File: config.mk
export PLATFORM = asap7
export DESIGN_NAME = sort
export DESIGN_NICKNAME = d
export VERILOG_FILES = /design/src/rtl/sort_pkg.sv /design/src/rtl/sort_cas.sv /design/src/rtl/sort.sv
export SDC_FILE = /design/constraint.sdc
export NUM_CORES = 2
export LEC_CHECK = 0
export BUFFER_PORTS_ARGS = -buffer_cell BUFx4_ASAP7_75t_R
export CAP_MARGIN = 15
export CORE_UTILIZATION = 60
export CORNER = BC
export DETAILED_ROUTE_END_ITERATION = 8
export GPL_ROUTABILITY_DRIVEN = 0
export PLACE_DENSITY_LB_ADDON = 0.2
export SLEW_MARGIN = 20
export SYNTH_ARGS = -nofsm -noshare
export SYNTH_HDL_FRONTEND = slang
export SYNTH_SLANG_ARGS = --single-unit
File: constraint.sdc
# times in ps, capacitances in fF
create_clock -name clk -period 298 [get_ports clk]
set_input_delay 29.8 -clock clk [delete_from_list [all_inputs] [get_ports clk]]
set_output_delay 29.8 -clock clk [all_outputs]
set_load 2 [all_outputs]
File: src/rtl/sort_pkg.sv
// Shared types and elaboration helpers for the shear-sort engine.
// The SORT_SIGNED_EN macro (see sort_cas) selects signed key comparison.
package sort_pkg;

  typedef enum logic [1:0] {
    LOAD,
    ROW_PH,
    COL_PH,
    DONE
  } state_t;

  // Row/column phase pairs repeated ceil(log2 rows) times, plus a closing row phase.
  function automatic int phase_count(input int rows);
    return 2 * $clog2(rows) + 1;
  endfunction

  function automatic int step_width(input int rows, input int cols);
    int m;
    m = (rows > cols) ? rows : cols;
    return $clog2(m) + 1;
  endfunction

endpackage

File: src/rtl/sort_cas.sv
// Compare-and-swap cell: the lo-side output takes the key that belongs at the lower index.
// Defining SORT_SIGNED_EN compares keys as two's-complement values.
module sort_cas
  import sort_pkg::*;
#(
  parameter int WIDTH = 8
) (
  input  logic [WIDTH-1:0] a_i,
  input  logic [WIDTH-1:0] b_i,
  input  logic             descending_i,
  output logic [WIDTH-1:0] lo_o,
  output logic [WIDTH-1:0] hi_o
);

  logic a_gt_b;
  logic a_lt_b;
  logic swap;

`ifdef SORT_SIGNED_EN
  assign a_gt_b = $signed(a_i) > $signed(b_i);
  assign a_lt_b = $signed(a_i) < $signed(b_i);
`else
  assign a_gt_b = a_i > b_i;
  assign a_lt_b = a_i < b_i;
`endif

  // Strict comparisons keep equal keys in place.
  assign swap = descending_i ? a_lt_b : a_gt_b;
  assign lo_o = swap ? b_i : a_i;
  assign hi_o = swap ? a_i : b_i;

endmodule

File: src/rtl/sort.sv
// Mesh shear-sort: loads a ROW x COL grid once, then sorts it into snake order with
// alternating row/column odd-even transposition phases. SORT_SIGNED_EN selects signed keys.
module sort
  import sort_pkg::*;
#(
  parameter int WIDTH = 8,
  parameter int ROW   = 8,
  parameter int COL   = 8
) (
  input  logic                     clk,
  input  logic                     rst,
  input  logic [WIDTH*COL*ROW-1:0] init_values,
  output logic [WIDTH*COL*ROW-1:0] sorted_values,
  output logic                     done
);

  localparam int NPH    = phase_count(ROW);
  localparam int PH_W   = $clog2(NPH) + 1;
  localparam int STEP_W = step_width(ROW, COL);

  state_t              state_q, state_d;
  logic [PH_W-1:0]     phase_q, phase_d;
  logic [STEP_W-1:0]   step_q, step_d;
  logic                done_q;

  logic [WIDTH-1:0] grid_q [ROW][COL];
  logic [WIDTH-1:0] grid_d [ROW][COL];

  logic [WIDTH-1:0] row_lo [ROW][COL-1];
  logic [WIDTH-1:0] row_hi [ROW][COL-1];
  logic [WIDTH-1:0] col_lo [ROW-1][COL];
  logic [WIDTH-1:0] col_hi [ROW-1][COL];

  always_ff @(posedge clk or negedge rst) begin
    if (!rst) begin
      state_q <= LOAD;
      phase_q <= '0;
      step_q  <= '0;
    end else begin
      state_q <= state_d;
      phase_q <= phase_d;
      step_q  <= step_d;
    end
  end

  always_comb begin
    state_d = state_q;
    phase_d = phase_q;
    step_d  = step_q;
    case (state_q)
      LOAD: begin
        state_d = ROW_PH;
        phase_d = '0;
        step_d  = '0;
      end
      ROW_PH: begin
        if (step_q == STEP_W'(COL - 1)) begin
          step_d = '0;
          if (phase_q == PH_W'(NPH - 1)) begin
            state_d = DONE;
          end else begin
            state_d = COL_PH;
            phase_d = phase_q + 1'b1;
          end
        end else begin
          step_d = step_q + 1'b1;
        end
      end
      COL_PH: begin
        if (step_q == STEP_W'(ROW - 1)) begin
          step_d  = '0;
          state_d = ROW_PH;
          phase_d = phase_q + 1'b1;
        end else begin
          step_d = step_q + 1'b1;
        end
      end
      default: ;
    endcase
  end

  // done lags the DONE state by one edge so it rises one clock after the last step.
  always_ff @(posedge clk or negedge rst) begin
    if (!rst) begin
      done_q <= 1'b0;
    end else if (state_q == DONE) begin
      done_q <= 1'b1;
    end
  end

  assign done = done_q;

  generate
    for (genvar gi = 0; gi < ROW; gi++) begin : g_row_cas
      for (genvar gj = 0; gj < COL - 1; gj++) begin : g_cell
        sort_cas #(.WIDTH(WIDTH)) u_cas (
          .a_i          (grid_q[gi][gj]),
          .b_i          (grid_q[gi][gj+1]),
          .descending_i (1'(gi % 2)),
          .lo_o         (row_lo[gi][gj]),
          .hi_o         (row_hi[gi][gj])
        );
      end
    end

    for (genvar gi = 0; gi < ROW - 1; gi++) begin : g_col_cas
      for (genvar gj = 0; gj < COL; gj++) begin : g_cell
        sort_cas #(.WIDTH(WIDTH)) u_cas (
          .a_i          (grid_q[gi][gj]),
          .b_i          (grid_q[gi+1][gj]),
          .descending_i (1'b0),
          .lo_o         (col_lo[gi][gj]),
          .hi_o         (col_hi[gi][gj])
        );
      end
    end

    for (genvar gi = 0; gi < ROW; gi++) begin : g_grid_row
      for (genvar gj = 0; gj < COL; gj++) begin : g_grid_col
        localparam logic JPAR = 1'(gj % 2);
        localparam logic IPAR = 1'(gi % 2);
        logic [WIDTH-1:0] row_v;
        logic [WIDTH-1:0] col_v;

        // An element pairs rightward when its index parity matches the step parity.
        if (gj == 0) begin : g_rfirst
          assign row_v = (step_q[0] == JPAR) ? row_lo[gi][gj] : grid_q[gi][gj];
        end else if (gj == COL - 1) begin : g_rlast
          assign row_v = (step_q[0] != JPAR) ? row_hi[gi][gj-1] : grid_q[gi][gj];
        end else begin : g_rmid
          assign row_v = (step_q[0] == JPAR) ? row_lo[gi][gj] : row_hi[gi][gj-1];
        end

        if (gi == 0) begin : g_cfirst
          assign col_v = (step_q[0] == IPAR) ? col_lo[gi][gj] : grid_q[gi][gj];
        end else if (gi == ROW - 1) begin : g_clast
          assign col_v = (step_q[0] != IPAR) ? col_hi[gi-1][gj] : grid_q[gi][gj];
        end else begin : g_cmid
          assign col_v = (step_q[0] == IPAR) ? col_lo[gi][gj] : col_hi[gi-1][gj];
        end

        assign grid_d[gi][gj] =
          (state_q == LOAD)   ? init_values[(gi*COL+gj)*WIDTH +: WIDTH] :
          (state_q == ROW_PH) ? row_v :
          (state_q == COL_PH) ? col_v : grid_q[gi][gj];

        assign sorted_values[(gi*COL+gj)*WIDTH +: WIDTH] = grid_q[gi][gj];
      end
    end
  endgenerate

  always_ff @(posedge clk or negedge rst) begin
    if (!rst) begin
      for (int i = 0; i < ROW; i++) begin
        for (int j = 0; j < COL; j++) begin
          grid_q[i][j] <= '0;
        end
      end
    end else begin
      grid_q <= grid_d;
    end
  end

endmodule

## Word-level counts from Yosys, hierarchy flattened

Cells that the tools add are included.

- Mux-type cells: 554
- $mul: 0
- Bitwise logic cells: 0
- Magnitude comparators: 112
- Reduce and logical (&&, ||, !) cells: 118
- Div/mod/pow operators: 0
- Add/sub/neg operators: 2
- Shift operators: 0
- Equal/unequal tests: 107

Operators by type and width:

| kind | count |
|---|---|
| $mux 8 | 544 |
| $gt 8x8->1 | 84 |
| $reduce_and 5->1 | 64 |
| $lt 8x8->1 | 28 |
| $ne 4x3->1 const B | 56 |
| $reduce_bool 4->1 | 32 |
| $ne 4x1->1 const B | 18 |
| $reduce_bool 3->1 | 17 |
| $ne 3x2->1 const B | 16 |
| $ne 3x1->1 const B | 7 |
| $mux 4 | 4 |
| $pmux 4 s3 | 1 |
| $add 4x1->4 const B | 2 |
| $eq 4x3->1 const B | 2 |
| $pmux 4 s2 | 1 |
| $ne 2x2->1 const B | 3 |
| $ne 3x3->1 const B | 2 |
| $pmux 2 s3 | 1 |
| $eq 2x2->1 const B | 2 |
| $mux 2 | 2 |
| $reduce_and 4->1 | 1 |
| $reduce_and 3->1 | 1 |
| $eq 2x1->1 const B | 1 |
| $logic_not 2->1 | 1 |
| other kinds (3) | 3 |

- Bits in registers: 523
- Output and inout port bits: 513
- Word-level logic and storage cells: 961
- Memory bits (read-only): 0
- Bits in latches: 0
- Memory bits (writable): 0
- Memories: 0
- Input bits: 514

## Longest topological paths before layout

- Depth after elaboration: 6
- Gate-level depth with buffers: 12
- Depth with buffers taken out: 8

## Cells and area by module

Synthesis repeated with hierarchy kept, for this count alone.

- Cells, all modules: 20,227
- Area total of the unflattened synthesis: 2,247.813 µm²

By module, submodules not included:

| module | cells each | seq. area each (µm²) | area an instance (µm²) | times used |
|---|---|---|---|---|
| sort_cas | 138 | 0.000 | 14.872 | 112 |
| sort | 4,771 | 198.259 | 582.194 | 1 |

## Least setup slack after synthesis

OpenSTA, ideal clock, no wires.

- Kind: register to register
- Start point: reg grid_q (netlist bit sorted_values[142])
- End point: reg grid_q (netlist bit sorted_values[128])
- Data required time: 283.3 ps
- Arrival: 261.9 ps
- Clock period less this slack: 276.6 ps
- Path buffers: 1
- Setup time: 14.7 ps
- Stages on the path, launching flop included: 10
- Setup slack: 21.4 ps
- Path through: DFFASRHQNx1 > BUFx3 > XNOR2x2 > OA211x2 > OA211x2 > OA211x2 > OAI22x1 > NAND2x1 > NAND2x2 > OA21x2

- Word-level cells in the longest chain between the ends: 3

Ends and longest elaborated chain:

| element | RTL line | source |
|---|---|---|
| start, declared | sort.sv:26 | `logic [WIDTH-1:0] grid_q [ROW][COL];` |
| start signal, assigned | sort.sv:160 | `grid_q <= grid_d;` |
| $gt 8x8->1 | sort_cas.sv:23 | `assign a_gt_b = a_i > b_i;` |
| $ne 3x2->1 (no line) | -- |  |
| $reduce_and 5->1 (no line) | -- |  |

Every way passes these cells.
A chain may end at the register's enable or synchronous reset.

## Worst setup path in the final report

- Start point: reg state_q[1]
- End point: reg grid_q (netlist bit sorted_values[1])

- Word-level cells in the longest chain between the ends: 3
- Elaborated cells on any way between the ends: 11
- Those cells by class: 5 x eq/ne; 2 x mux; 4 x reduce/logical

Ends and longest elaborated chain:

| element | RTL line | source |
|---|---|---|
| start, declared | sort.sv:21 | `state_t state_q, state_d;` |
| start signal, assigned | sort.sv:40 | `state_q <= state_d;` |
| $eq 2x1->1, or another cell as far along | sort.sv:144 | `(state_q == ROW_PH) ? row_v :` |
| $ne 3x2->1 (no line), or another cell as far along | -- |  |
| $reduce_and 5->1 (no line) / $mux 8 (equally long branches) | -- |  |

Several ways; a longest one is shown, not always the timed one.

==> out/qor.csv <==
metric;value;unit
status;finished with violations;
violations;negative setup slack;
grt_start_max_net_pins;84;
port_buffers;1026;
fillers;7925;
pwr_density_cell;30460;mW/mm^2
postSynthAreaPerCell;0.1233;um^2
fmaxAchievable;3119;MHz
numClockSinks;523;
drtPass1Iterations;6;
path_clk_slew;14;ps
drt-initial-drc-count;3774;
synth_top_area_share;0.2080;
htreeDepth;2;
detail-route-antenna-nets;0;
timing.final.crit_share;1.076;
rows;147;
cp-start-kind;register;
drive_gt1_frac;0.5136;
core_area;0.001580;mm^2
leakage;814.6;nW
clock-root-buffer;BUFx8;
reg2regPathDepth;9;
ys_ff_latch;523;
track_usage;0.2644;
min_path_type;input port to asynchronous set/reset pin;
seq_area_frac_synth;0.2080;
synthFlopType;DFFASRHQNx1;
final_max_slew_viol_count;0;
path_class;register to register;
fp.dieW;41.86;um
overflow;0;
maxCapViolations;0;
yosys.area.top_type;DFFASRHQNx1;
ys_types;49;
synth_warnings;1;
cts_tree;built;
clock_latency;81;ps
crit_fanout;70;
numCtsBuffers;34;
drcViolationCount;0;
clockBufferDepth;3;
syn_area;953.3;um^2
ys_top_cells_by_count;BUFx2 (751), OA211x2 (718), AO21x1 (661);
start_util;0.6035;
vdd_drop_max;10550;uV
hold_viol;0;
dieArea;0.001752;mm^2
fin_util;0.7438;
tightest_slew;218.2;ps
fin_ws;-22.65;ps
ios;1027;
setup_viol;56;
fin_skew;7.726;ps
nNetsFinal;10523;
required;361;ps
async_flop_share;1.000;
die_y;41.86;um
grt_pass1_vias;86147;
rr_startpoint;state_q[1];
min_period;320.6;ps
avgViaCountPerCell;9.885;
arrival;384;ps
vias;102837;
yosys-top-cells-area;DFFASRHQNx1 (21%), OA211x2 (8.8%), AO21x1 (6.1%);
areaGrowthSynthToFinish;23.24;%
dp_hpwl;30730;um
slew-limit-headroom;0.3183;
startpoint;state_q[1];
grt_pass1_wl;56360;um
syn_inst;7730;
crit_path_end_kind;register;
power.total;35.79;mW
antenna_cells;0;
routed_wl;40850;um
post_drt_wl_per_cell;3.927;um
yosysMostFrequentCell;BUFx2;
[path summary, 6_finish.rpt]
kind / slack [ps] / to
min in group clk: 6 / sorted_values[448]
min: 5 / sorted_values[249]
max reg2reg: -23 / sorted_values[1]
max in group asynchronous: 206 / sorted_values[198]
max: -23 / sorted_values[1]
min reg2reg: 39 / done
[cell usage in the layout (no fill, tap or decap), types with 29 or more instances in the layout]
cell         synthesis  final
AO221x1            301    300
OR4x1               91     91
NAND2x2             22     29
XNOR2x2            320    320
AO21x1             661    661
AND4x1             115    115
TIEHIx1              1    523
AOI211x1            84     84
AOI22x1            277    277
OR3x1              183    182
BUFx16f              0     33
AO32x1              70     70
OA21x2             503    503
AND3x1             204    204
AOI221x1            43     43
NOR2x1             119    115
DFFASRHQNx1        523    523
MAJx2               62     62
INVx2              132    134
AOI21x1            251    251
AND2x2             259    256
OA222x2             52     52
BUFx2              751    758
OAI21x1            106    106
OA211x2            718    718
INVx1              470    466
NAND2x1            590    583
AO22x1             219    219
XOR2x2             189    189
BUFx6f              12    117
BUFx4                0   1025
BUFx3              180    781
[cell type report]
cell class / count / area [um^2] / share of cell area
multi-input combinational: 5640 / 653.0 / 0.5558
timing repair buffer: 2683 / 246.3 / 0.2096
sequential: 523 / 198.3 / 0.1687
inverter: 604 / 28.58 / 0.02432
tie: 523 / 22.88 / 0.01947
clock buffer: 56 / 14.42 / 0.01227
tap: 368 / 10.73 / 0.009134
clock inverter: 6 / 0.7144 / 0.0006081
[through the flow]
step	hold slack (ps)	setup TNS (ps)	instance area, um^2	std cells	worst slack (ps)
floorplan	12.90	0	976.1	8252	21.45
finish	5.355	-398.2	1175	10403	-22.65
global placement	36.51	-335.9	1101	9559	-20.66
CTS	0.03611	0	1172	10382	0.1119
global route	0.4602	-191.2	1175	10403	-13.80
detailed placement	35.24	-482.0	1101	9559	-19.92
[timing repair]
item                                   in CTS  in global routing
hold buffers                              753                  0
setup endpoints to repair                 153                 95
setup buffers                               8                 20
endpoints found under the hold margin     615                  0
pin swaps                                   1                  4
resized for setup                           4                 16
[worst max-delay path: stages, from the launching register on]
cell and delay, ps:
DFFASRHQNx1 43, BUFx6f 19, BUFx3 15, BUFx6f 15, BUFx6f 23, BUFx3 47
OA211x2 30, AO21x1 18, NAND2x1 8, OA21x2 17
[where the power goes]
group          leakage [nW]  switching, mW  total, mW  internal [mW]
logic                   734           13.1       27.3           14.2
clock network          14.5           1.11       2.46           1.36
registers              65.8           1.77       6.00           4.23
[routing by layer]
metal | up-vias | GRT usage | part of all wire | wire, um
M1 | 32493 | - | - | -
M2 | 52370 | 0.5547 | 0.24 | 9918
M3 | 15301 | 0.5160 | 0.45 | 18530
M4 | 2492 | 0.1316 | 0.23 | 9479
M5 | 169 | 0.09851 | 0.068 | 2763
M6 | 12 | 0.0008805 | 0.0032 | 130
M7 | - | 0.001953 | 0.00078 | 32
[kinds of logic after synthesis]
| logic type | after synthesis | share of synthesized area |
|---|---|---|
| xor+xnor | 513 | 0.08637 |
| flops | 523 | 0.2080 |
| buf+inv | 1566 | 0.1079 |
| fa+ha+maj | 62 | 0.008534 |
| other cells | 1 | 0.00004588 |
| compound gates | 3405 | 0.4298 |
| simple gates | 1660 | 0.1594 |
[flip-flops by register name, indices dropped and copies added (netlist names)]
name	cells
done	1
phase_q	4
sorted_values	512
state_q	2
step_q	4
(Power assumes the default switching activity.)
